===== config.mk =====
export PLATFORM = asap7
export DESIGN_NAME = and_reduce_sequencer
export DESIGN_NICKNAME = d
export VERILOG_FILES = /design/src/rtl/and_reduce_sequencer_pkg.sv /design/src/rtl/and_reduce_sequencer_serial_and.sv /design/src/rtl/and_reduce_sequencer.sv
export SDC_FILE = /design/constraint.sdc
export NUM_CORES = 1
export LEC_CHECK = 0
export BUFFER_PORTS_ARGS = -buffer_cell BUFx2_ASAP7_75t_R
export CORE_AREA = 1.5 1.5 5.6 5.8
export CORNER = WC
export DETAILED_ROUTE_END_ITERATION = 8
export DIE_AREA = 0 0 7.1 7.3
export SLEW_MARGIN = 15
export SYNTH_ARGS = -nofsm -noshare
export SYNTH_HDL_FRONTEND = slang
export SYNTH_SLANG_ARGS = --single-unit
export TNS_END_PERCENT = 20

===== constraint.sdc =====
# times in ps, capacitances in fF
create_clock -name clk -period 400 [get_ports clk]
set_input_delay 60 -clock clk [delete_from_list [all_inputs] [get_ports clk]]
set_output_delay 60 -clock clk [all_outputs]
set_load 5 [all_outputs]

===== src/rtl/and_reduce_sequencer_pkg.sv =====
// Shared state encodings and sizing helpers for the AND-reduce sequencer.
`ifndef AND_REDUCE_SEQUENCER_STATES_SVH
`define AND_REDUCE_SEQUENCER_STATES_SVH
`define ARS_ST_IDLE 2'd0
`define ARS_ST_RUN  2'd1
`define ARS_ST_DONE 2'd2
`endif

package and_reduce_sequencer_pkg;

    typedef enum logic [1:0] {
        ST_IDLE = `ARS_ST_IDLE,
        ST_RUN  = `ARS_ST_RUN,
        ST_DONE = `ARS_ST_DONE
    } state_e;

    // Lane counter width; never zero so a single-lane build still has a counter bit.
    function automatic int unsigned cnt_width(input int unsigned n);
        return (n > 1) ? $clog2(n) : 1;
    endfunction

endpackage


===== src/rtl/and_reduce_sequencer_serial_and.sv =====
// Single shared WAY-input AND tree, reused for every lane by the sequencer.
module serial_and
    import and_reduce_sequencer_pkg::*;
#(
    parameter int unsigned WAY = 2
) (
    input  logic [WAY-1:0] a_i,
    output logic           y_c
);

    assign y_c = &a_i;

endmodule


===== src/rtl/and_reduce_sequencer.sv =====
// Time-multiplexed lane AND reducer: one bundle in, one lane per cycle, WIRE-bit result out.
module and_reduce_sequencer
    import and_reduce_sequencer_pkg::*;
#(
    parameter int unsigned WAY  = 2,
    parameter int unsigned WIRE = 2
) (
    input  logic                 clk,
    input  logic                 reset,
    input  logic                 in_valid,
    output logic                 in_ready,
    input  logic [WAY*WIRE-1:0]  in,
    output logic                 out_valid,
    input  logic                 out_ready,
    output logic [WIRE-1:0]      out,
    output logic                 busy
);

    localparam int unsigned SIZE = WAY * WIRE;
    localparam int unsigned CW   = cnt_width(WIRE);

    state_e            state_q, state_d;
    logic [CW-1:0]     idx_q, idx_d;
    logic [SIZE-1:0]   bundle_q, bundle_d;
    logic [WIRE-1:0]   out_q, out_d;
    logic [WAY-1:0]    lane_c;
    logic              lane_and_c;

    // Lane mux feeding the shared AND tree.
    always_comb begin
        lane_c = '0;
        for (int k = 0; k < int'(WIRE); k++) begin
            if (idx_q == CW'(k)) begin
                lane_c = bundle_q[k*WAY +: WAY];
            end
        end
    end

    serial_and #(.WAY(WAY)) u_serial_and (
        .a_i (lane_c),
        .y_c (lane_and_c)
    );

    // Next-state, counter, bundle capture and per-lane result write.
    always_comb begin
        state_d  = state_q;
        idx_d    = idx_q;
        bundle_d = bundle_q;
        out_d    = out_q;
        case (state_q)
            ST_IDLE: begin
                if (in_valid) begin
                    bundle_d = in;
                    out_d    = '0;
                    idx_d    = '0;
                    state_d  = ST_RUN;
                end
            end
            ST_RUN: begin
                for (int k = 0; k < int'(WIRE); k++) begin
                    if (idx_q == CW'(k)) begin
                        out_d[k] = lane_and_c;
                    end
                end
                if (idx_q == CW'(WIRE - 1)) begin
                    state_d = ST_DONE;
                end else begin
                    idx_d = idx_q + CW'(1);
                end
            end
            ST_DONE: begin
                if (out_ready) begin
                    state_d = ST_IDLE;
                    idx_d   = '0;
                end
            end
            default: begin
                state_d = ST_IDLE;
                idx_d   = '0;
            end
        endcase
    end

    always_ff @(posedge clk) begin
        if (reset) begin
            state_q  <= ST_IDLE;
            idx_q    <= '0;
            bundle_q <= '0;
            out_q    <= '0;
        end else begin
            state_q  <= state_d;
            idx_q    <= idx_d;
            bundle_q <= bundle_d;
            out_q    <= out_d;
        end
    end

    assign in_ready  = (state_q == ST_IDLE);
    assign out_valid = (state_q == ST_DONE);
    assign busy      = (state_q != ST_IDLE);
    assign out       = out_q;

endmodule


---- After elaboration in Yosys (flattened, before gate mapping) ----
Index checks and enable logic that the tools add are counted.
word-level totals
  bits in registers ....................... 9
  input port bits ......................... 8
cells by class
  add/sub/neg operators ................... 1
  equal/unequal tests ..................... 6
  mux-type cells .......................... 13
  reduce and logical (&&, ||, !) cells .... 9
operators with widths
  cell                                                                    number
  2-bit 2-to-1 mux                                                        5
  3-bit AND reduction                                                     3
  2-bit != test (second input constant)                                   3
  2-bit one-hot mux with 3 select lines                                   1
  2-bit AND reduction                                                     3
  1-bit 2-to-1 mux                                                        5
  2-bit one-hot mux with 2 select lines                                   1
  2-bit nonzero test                                                      2
  1-bit one-hot mux with 3 select lines                                   1
  2-bit by 1-bit equality test with 1-bit output (second input constant)  1
  2-bit equality test (second input constant)                             1
  2-bit logical NOT                                                       1
  2-bit by 1-bit != test with 1-bit output (second input constant)        1
  1-bit adder (second input constant)                                     1

---- Depth between registers and ports, before layout ----
Gate-level depths: netlist of run 1.
  word-level depth ........................ 4
  depth in mapped cells ................... 5
  mapped depth without buffers ............ 4

---- Hierarchy ----
A second synthesis of run 1 with hierarchy kept.
unflattened totals
  cell total of the unflattened synthesis .. 55
  area total of the unflattened synthesis .. 7.494 sq um
by module, submodules not included
  module                times used  cells an instance  area each (sq um)  seq. area each (sq um)
  and_reduce_sequencer  1           54                 7.348              2.624
  serial_and            1           1                  0.146              0.000

---- Worst setup path before layout of run 1 ----
No wires, ideal clock.
  path type ............................... register -> register
  start point ............................. reg state_q[1]
  end point ............................... reg out_q[1] (netlist: out[1])
  data arrival time ....................... 294.2 ps
  slack ................................... 79.0 ps
  stages on the path, launching flop included .. 6
  buffers on the path ..................... 1
  clock period less this slack ............ 321.0 ps
  cell sequence ........................... DFFHQNx1 AND2x4 NAND2x2 AO32x1 OA211x2 BUFx6f
between the ends
  longest elaborated chain between the ends .. 3
  elaborated cells between the ends (all ways) .. 7
  those cells by class .................... eq/ne (3); mux (1); reduce/logical (3)
RTL lines
  item                                                                  RTL line                    text
  start: declaration                                                    and_reduce_sequencer.sv:22  state_e state_q, state_d;
  start signal: assignment                                              and_reduce_sequencer.sv:91  state_q <= state_d;
  2-bit logical NOT (*)                                                 --
  via in_ready                                                          and_reduce_sequencer.sv:11  output logic in_ready,
  2-bit != test (no source line) or 2-bit nonzero test (tied branches)  --
  3-bit AND reduction (no source line)                                  --
  end signal: assignment                                                and_reduce_sequencer.sv:94  out_q <= out_d;
  end: declaration                                                      and_reduce_sequencer.sv:25  logic [WIRE-1:0] out_q, out_d;
Mark *: on every way through the listed nets, which the timed path passes. The rest lies on a longest branch.
A chain may end at the register's enable or synchronous reset.

---- Final worst setup path of run 1 ----
  start point ............................. reg state_q[1]
  end point ............................... out out_valid
between the ends
  longest elaborated chain between the ends .. 1
RTL lines
  item                 RTL line                    text
  2-bit equality test  and_reduce_sequencer.sv:99  assign out_valid = (state_q == ST_DONE);
  end: declaration     and_reduce_sequencer.sv:13  output logic out_valid,
Every way passes these cells.

==> flow_summary.yaml, run 1 <==
yosys:
  netlist.area_leader.share_pct: 42.55
  synthTopCellsByArea: "DFFHQNx1 (43%), OA211x2 (9.5%), NAND2x1 (5.7%)"
  synth_compound_area_share_pct: 21.28
  avgSynthCellArea_um2: 0.1285
  synth_simple_gate_area_share_pct: 24.11
  synth_comb_area_leader: "simple AND/OR/NAND/NOR gates"
  synthAdderAreaFrac_pct: 0
  synth_largest_area_cell: "DFFHQNx1"
  synth.most_common_cell: "DFFHQNx1"
  yosysUniqueCellTypes: 18
  ys_ff_latch: 9
  synthCells: 48
  ys_seq_area_share_pct: 42.55
  synthTopCellsByCount: "DFFHQNx1 (9), INVx1 (7), OA211x2 (5), BUFx2 (4), NAND2x1 (4)"
  ys_warn_count: 1
  ys_async_sr_fraction_pct: 0
  synth_nets: 56
  synth_top_flop_cell: "DFFHQNx1"
  syn_area_um2: 6.167
  yosys.area_share.xor_xnor_pct: 0
floorplanning:
  coreArea_um2: 16.40
  dieArea_um2: 51.83
  start_util_pct: 37.60
  die_y_um: 7.300
  die_x_um: 7.100
  fp-row-count: 15
  pin_count: 13
critical_path:
  end_kind: "primary output"
  crit_path_max_fanout: 7
  crit_arrival_ps: 292
  cp-start-kind: "flop"
  cp_slowest_stage_delay_ps: 110
  critPathRequiredTime_ps: 340
  cp_slowest_cell: "DFFHQNx1"
  setup.worst_path.class: "reg2out"
  path_cells: "INVx1, AND2x2, BUFx2"
routing:
  dr.first_iter.drc_count: 11
  drtAntennaViolNets: 0
  vias_per_cell: 4.933
  dr.pass1.iters: 2
  routedWlPerCell_um: 1.202
  wl_um: 107
  vias: 439
  drcViolationCount: 0
timing:
  final.period_utilization_pct: 87.97
  rsz0062_at_grt: "no"
  hold_viol: 0
  holdWs_ps: 23.23
  fin_skew_ps: 3.648
  fmax_ghz: 2.842
  fin_crit_ps: 351.9
  finalSetupTns_ps: 0
  tightestPinTransition_ps: 86.45
  setup_violations: 0
  slew_viol_final: 0
  slew_headroom_pct: 72.99
clocking:
  cts_tree: "done"
  cts_hold_buf: 0
  cts_max_path_buffers: 2
  cts.sinks: 9
  postCtsSetupRepairBufs: 0
  cts_resized: 0
  cts_buffers: 3
  clkLatencyLatePin_ps: 57
  root_buffer: "BUFx2"
  h-tree-depth: 1
  clkTransAtPathRegs_ps: 28
placement:
  place_hpwl_um: 83.90
  gp_congestion: 0.4625
  port_buffers: 12
final_layout:
  nFillCells: 94
  nets: 68
  synthToLayoutAreaGrowth_pct: 26.01
  antenna_cells: 0
  drive_above_1_share_pct: 47.46
power:
  leakage_uw: 0.08486
  vdd_ir_drop_max_uv: 1505
  pwr_density_cell_mw_per_mm2: 6281
global_route:
  grt_pass1_vias: 411
  grt_max_degree: 10
  grt_pass1_wl_um: 170
  grt.total_usage_pct: 2.805
  grt-ovfl-total: 0
flow_run:
  max_cap_violations: 0
min_path:
  hp-class: "in2reg"
outcome:
  status: "completed"
==> worst paths after layout <==
kind                                         startpoint                      end  slack [ps]  depth (start not counted)
worst min register to register      out[0]$_SDFFE_PP0P_      out[0]$_SDFFE_PP0P_          99                          2
worst min-delay path                              reset  state_q[1]$_SDFFE_PP0P_          23                          2
worst max-delay path            state_q[1]$_SDFFE_PP0P_                out_valid          48                          3
worst max register to register  state_q[1]$_SDFFE_PP0P_      out[1]$_SDFFE_PP0P_         103                          4
==> power breakdown <==
part           leakage [uW]  internal, uW  switching [uW]  total [uW]
clock network       0.00377          7.86            7.20        15.1
logic                0.0566          4.64            4.65        9.35
registers            0.0245          23.0            1.41        24.4
==> flip-flops by register name (all words and copies together) (netlist names) <==
signal	cells
idx_q	1
bundle_q	4
state_q	2
out	2
==> cells by family after synthesis <==
group	count (synthesis)
AOI/OAI and AO/OA	12
and+or+nand+nor	15
DFF	9
buffers and inverters	12
==> worst max-delay path: cells and delay by family (launching register included) <==
kind	cells	cell delay [ps]
flip-flops	1	110
buffers and inverters	2	82
AND/OR/NAND/NOR	1	41
==> layout by cell type (no fill, tap or decap), drive strengths merged, types with 2 or more instances in the layout <==
cell type  netlist  layout
OA211            5       5
AND2             3       3
NOR2             2       2
INV              7       7
NAND2            5       5
OA21             2       2
BUF              5      16
AO21             2       2
AOI21            2       2
DFFHQN           9       9
OR3              2       2
==> per-stage QoR <==
stage	cells	total power [uW]	util (%)	setup slack (ps)	instance area, um^2
after CTS	89	49.19	47.38	46.71	7.771
final	89	48.81	47.38	48.14	7.771
after detailed placement	85	34.51	45.60	100.2	7.480
after floorplan	48	32.94	-	78.99	6.167
after global placement	85	34.53	45.60	102.9	7.480
after global routing	89	50.52	47.38	38.25	7.771
==> area by class of cell <==
class / count / area (um^2) / area share [%]
multi-input cells: 27 / 2.799 / 36.02
flip-flops and latches: 9 / 2.624 / 33.77
clock buffers: 4 / 0.2916 / 3.752
well taps: 30 / 0.8748 / 11.26
inverters: 7 / 0.3062 / 3.940
repair buffers: 12 / 0.8748 / 11.26
==> layer usage <==
| layer | global-route usage [%] | wire length, um | part of all wire, % | vias up |
|---|---|---|---|---|
| M1 | - | - | - | 180 |
| M2 | 5.915 | 49 | 46 | 229 |
| M3 | 4.098 | 43 | 40 | 20 |
| M4 | 1.784 | 7 | 6.5 | 10 |
| M5 | 2.290 | 7 | 6.5 | 0 |
| M6 | 0 | 0 | 0 | 0 |
| M7 | 0 | 0 | 0 | - |
(Power assumes the default switching activity.)
==> run 2, diff against run 1 <==
--- a/config.mk
+++ b/config.mk
@@ -6,10 +6,11 @@
 export NUM_CORES = 1
 export LEC_CHECK = 0
 export BUFFER_PORTS_ARGS = -buffer_cell BUFx2_ASAP7_75t_R
-export CORE_AREA = 1.5 1.5 5.6 5.8
+export CORE_AREA = 1 1 5.1 5.3
 export CORNER = WC
 export DETAILED_ROUTE_END_ITERATION = 8
-export DIE_AREA = 0 0 7.1 7.3
+export DIE_AREA = 0 0 6.1 6.3
+export MAX_ROUTING_LAYER = M5
 export SLEW_MARGIN = 15
 export SYNTH_ARGS = -nofsm -noshare
 export SYNTH_HDL_FRONTEND = slang
==> flow_summary.yaml, run 2 (synthesized netlist as in run 1, its figures left out) <==
routing:
  vias_per_cell: 4.742
  vias: 422
  drtAntennaViolNets: 0
  drcViolationCount: 0
  wl_m3_um: 38
  dr.first_iter.drc_count: 7
  wl_um: 98
  routedWlPerCell_um: 1.101
  dr.pass1.iters: 2
  wl_m4_um: 9
  m2_length_um: 45
critical_path:
  path_cells: "INVx1, AND2x2, BUFx2"
  cp_slowest_stage_delay_ps: 111
  crit_path_max_fanout: 7
  cp_top_family: "flip-flops"
  crit_arrival_ps: 291
  end_kind: "primary output"
  path_buf_inv: 2
  cp-start-kind: "flop"
  setup.worst_path.class: "reg2out"
  critPathRequiredTime_ps: 340
  cp_slowest_cell: "DFFHQNx1"
power:
  pwr_density_cell_mw_per_mm2: 6272
  leakage_uw: 0.08486
  power_uw: 48.74
  vdd_ir_drop_max_uv: 1116
timing:
  setup_violations: 0
  fin_crit_ps: 350.9
  hold_viol: 0
  fin_skew_ps: 3.141
  tightestPinTransition_ps: 88.66
  rsz0062_at_grt: "no"
  final.period_utilization_pct: 87.71
  holdWs_ps: 23.07
  fmax_ghz: 2.850
  slew_headroom_pct: 72.30
  slew_viol_final: 0
  finalSetupTns_ps: 0
clocking:
  cts_hold_buf: 0
  h-tree-depth: 1
  cts.sinks: 9
  clkLatencyLatePin_ps: 56
  cts_tree: "done"
  cts_buffers: 3
  root_buffer: "BUFx2"
  postCtsSetupRepairBufs: 0
  cts_max_path_buffers: 2
  clkTransAtPathRegs_ps: 27
  cts_resized: 0
floorplanning:
  dieArea_um2: 38.43
  die_x_um: 6.100
  die_y_um: 6.300
  coreArea_um2: 16.40
  fp-row-count: 15
  pin_count: 13
  start_util_pct: 37.60
flow_run:
  max_cap_violations: 0
global_route:
  grt.total_usage_pct: 4.882
  grt_pass1_wl_um: 175
  grt_max_degree: 10
  grt_pass1_vias: 449
  grt-ovfl-total: 0
final_layout:
  most-common-layout-cells: "BUFx2 (16), DFFHQNx1 (9), INVx1 (7)"
  final_common_cell: "BUFx2"
  largest_register_ffs: 4
  synthToLayoutAreaGrowth_pct: 26.01
  drive_above_1_share_pct: 47.46
  largest-register: "bundle_q"
  nFillCells: 100
  nets: 68
  antenna_cells: 0
placement:
  port_buffers: 12
  gp_congestion: 0.4932
  place_hpwl_um: 80.30
outcome:
  status: "completed"
min_path:
  hp-class: "in2reg"
[run 2: cell counts in the layout (fill, tap and decap cells not counted)]
Identical to the previous run, type by type.
[run 2: area by class of cell]
type                    instances  area (um^2)  share of cell area (%)
flip-flops and latches          9        2.624                   33.77
well taps                      30       0.8748                   11.26
clock buffers                   4       0.2916                   3.752
repair buffers                 12       0.8748                   11.26
inverters                       7       0.3062                   3.940
multi-input cells              27        2.799                   36.02
[run 2: final timing paths]
| kind | from | to | slack [ps] | cells after the start |
|---|---|---|---|---|
| hold / removal | reset | out[0]$_SDFFE_PP0P_ | 23 | 2 |
| setup / recovery | state_q[1]$_SDFFE_PP0P_ | out_valid | 49 | 3 |
| hold reg to reg | out[0]$_SDFFE_PP0P_ | out[0]$_SDFFE_PP0P_ | 98 | 2 |
| setup reg to reg | state_q[1]$_SDFFE_PP0P_ | out[1]$_SDFFE_PP0P_ | 102 | 4 |
[run 2: metal layers]
layer	GRT usage (%)	part of all wire (%)	up-vias
M1	-	-	180
M2	8.214	46	213
M3	5.614	39	20
M4	2.408	9.2	9
M5	2.720	5.1	0
M6	-	0	0
M7	-	0	-
[run 2: worst register-to-register path, stage by stage (launching register included)]
cell	delay, ps
DFFHQNx1	111
AND2x4	53
NAND2x2	35
AO32x1	43
OA211x2	39
[run 2: report_power, final]
| group | switching (uW) | internal, uW |
|---|---|---|
| clock network | 7.12 | 7.86 |
| logic | 4.64 | 4.64 |
| registers | 1.43 | 23.0 |
[run 2: stage by stage]
step / worst slack (ps) / cell area [um^2] / util [%] / instances
after detailed placement: 100.0 / 7.480 / 45.60 / 85
after floorplan: 78.99 / 6.167 / - / 48
after global routing: 35.66 / 7.771 / 47.38 / 89
after CTS: 47.70 / 7.771 / 47.38 / 89
final: 49.14 / 7.771 / 47.38 / 89
after global placement: 103.9 / 7.480 / 45.60 / 85
==> run 3, diff against run 2 <==
--- a/config.mk
+++ b/config.mk
@@ -10,7 +10,7 @@
 export CORNER = WC
 export DETAILED_ROUTE_END_ITERATION = 8
 export DIE_AREA = 0 0 6.1 6.3
-export MAX_ROUTING_LAYER = M5
+export GPL_ROUTABILITY_DRIVEN = 1
 export SLEW_MARGIN = 15
 export SYNTH_ARGS = -nofsm -noshare
 export SYNTH_HDL_FRONTEND = slang
==> flow_summary.yaml, run 3 (synthesized netlist as in run 1, its figures left out) <==
clocking:
  cts_max_path_buffers: 2
  postCtsSetupRepairBufs: 0
  cts_tree: "done"
  clkTransAtPathRegs_ps: 27
  clkLatencyLatePin_ps: 56
  cts.sinks: 9
  h-tree-depth: 1
  cts_resized: 0
  cts_buffers: 3
  root_buffer: "BUFx2"
  cts_hold_buf: 0
min_path:
  hold_path_end: "out[0]$_SDFFE_PP0P_"
  hp-start: "reset"
  min_path_cells: 2
  hp-class: "in2reg"
placement:
  port_buffers: 12
  gp_congestion: 0.4591
  dp.cells: 85
  place_hpwl_um: 80.30
global_route:
  grt_max_degree: 10
  grt-ovfl-total: 0
  use_m2_pct: 7.803
  grt_pass1_vias: 450
  busiest_layer: "M2"
  grt_util_m4_pct: 2.867
  grt.total_usage_pct: 3.753
  use_m3_pct: 5.533
  grt_pass1_wl_um: 175
floorplanning:
  dieArea_um2: 38.43
  start_util_pct: 37.60
  die_y_um: 6.300
  pin_count: 13
  fp-row-count: 15
  coreArea_um2: 16.40
  die_x_um: 6.100
routing:
  vias_per_cell: 4.775
  routedWlPerCell_um: 1.101
  m2_length_um: 42
  wl_m4_um: 12
  vias: 425
  wl_m3_um: 37
  wl_um: 98
  drcViolationCount: 0
  dr.pass1.iters: 2
  drtAntennaViolNets: 0
  dr.first_iter.drc_count: 7
timing:
  fmax_ghz: 2.851
  slew_headroom_pct: 72.30
  finalSetupTns_ps: 0
  setup_violations: 0
  holdWs_ps: 23.16
  final.period_utilization_pct: 87.70
  rsz0062_at_grt: "no"
  tightestPinTransition_ps: 88.66
  hold_viol: 0
  slew_viol_final: 0
  fin_crit_ps: 350.8
  fin_skew_ps: 3.252
critical_path:
  r2r_slack_ps: 102
  path_buf_inv: 2
  crit_arrival_ps: 291
  cp_top_family: "flip-flops"
  worst_r2r_path_depth: 4
  critPathRequiredTime_ps: 340
  setup.worst_path.class: "reg2out"
  cp-start-kind: "flop"
  r2r-end: "out[1]$_SDFFE_PP0P_"
  path_cells: "INVx1, AND2x2, BUFx2"
  crit-reg2reg-launch: "state_q[1]$_SDFFE_PP0P_"
  end_kind: "primary output"
  cp_slowest_stage_delay_ps: 111
  cp_slowest_cell: "DFFHQNx1"
  crit_path_max_fanout: 7
final_layout:
  final_common_cell: "BUFx2"
  regArea_um2: 2.624
  multiInputGateArea_um2: 2.799
  most-common-layout-cells: "BUFx2 (16), DFFHQNx1 (9), INVx1 (7)"
  stdcell_count: 89
  largest_register_ffs: 4
  largest-register: "bundle_q"
  nFillCells: 100
  nets: 68
  antenna_cells: 0
  drive_above_1_share_pct: 47.46
  synthToLayoutAreaGrowth_pct: 26.01
power:
  leakage_uw: 0.08486
  pwr_density_cell_mw_per_mm2: 6269
  vdd_ir_drop_max_uv: 1114
flow_run:
  max_cap_violations: 0
outcome:
  status: "completed"
==> run 3: area by class of cell <==
type                            count  area share, %
Timing Repair Buffer               12          11.26
Multi-Input combinational cell     27          36.02
Tap cell                           30          11.26
Inverter                            7          3.940
Clock buffer                        4          3.752
Sequential cell                     9          33.77
==> run 3: layer usage <==
layer | vias up | share of wire [%]
M1 | 180 | -
M2 | 214 | 43
M3 | 22 | 38
M4 | 9 | 12
M5 | 0 | 6.1
M6 | 0 | 0
M7 | - | 0
==> run 3: worst max path at each step <==
stage	start	endpoint	depth (start not counted)
after detailed placement	state_q[1]$_SDFFE_PP0P_	out[1]$_SDFFE_PP0P_	4
after global routing	state_q[1]$_SDFFE_PP0P_	out_valid	3
after CTS	state_q[1]$_SDFFE_PP0P_	out_valid	3
after global placement	state_q[1]$_SDFFE_PP0P_	out[1]$_SDFFE_PP0P_	4
final	state_q[1]$_SDFFE_PP0P_	out_valid	3
after floorplan	state_q[1]$_SDFFE_PP0P_	out[1]$_SDFFE_PP0P_	5
==> run 3: where the power goes <==
group | total, uW | switching [uW] | internal, uW
clock network | 15.0 | 7.10 | 7.86
registers | 24.4 | 1.43 | 23.0
logic | 9.34 | 4.64 | 4.64
==> run 3: metrics by stage <==
stage	power [uW]	area [um^2]	setup WS (ps)	util [%]
floorplan	32.94	6.167	78.99	-
global placement	34.52	7.480	103.9	45.60
detailed placement	34.48	7.480	100.1	45.60
CTS	48.98	7.771	47.74	47.38
global route	50.46	7.771	35.66	47.38
finish	48.72	7.771	49.21	47.38
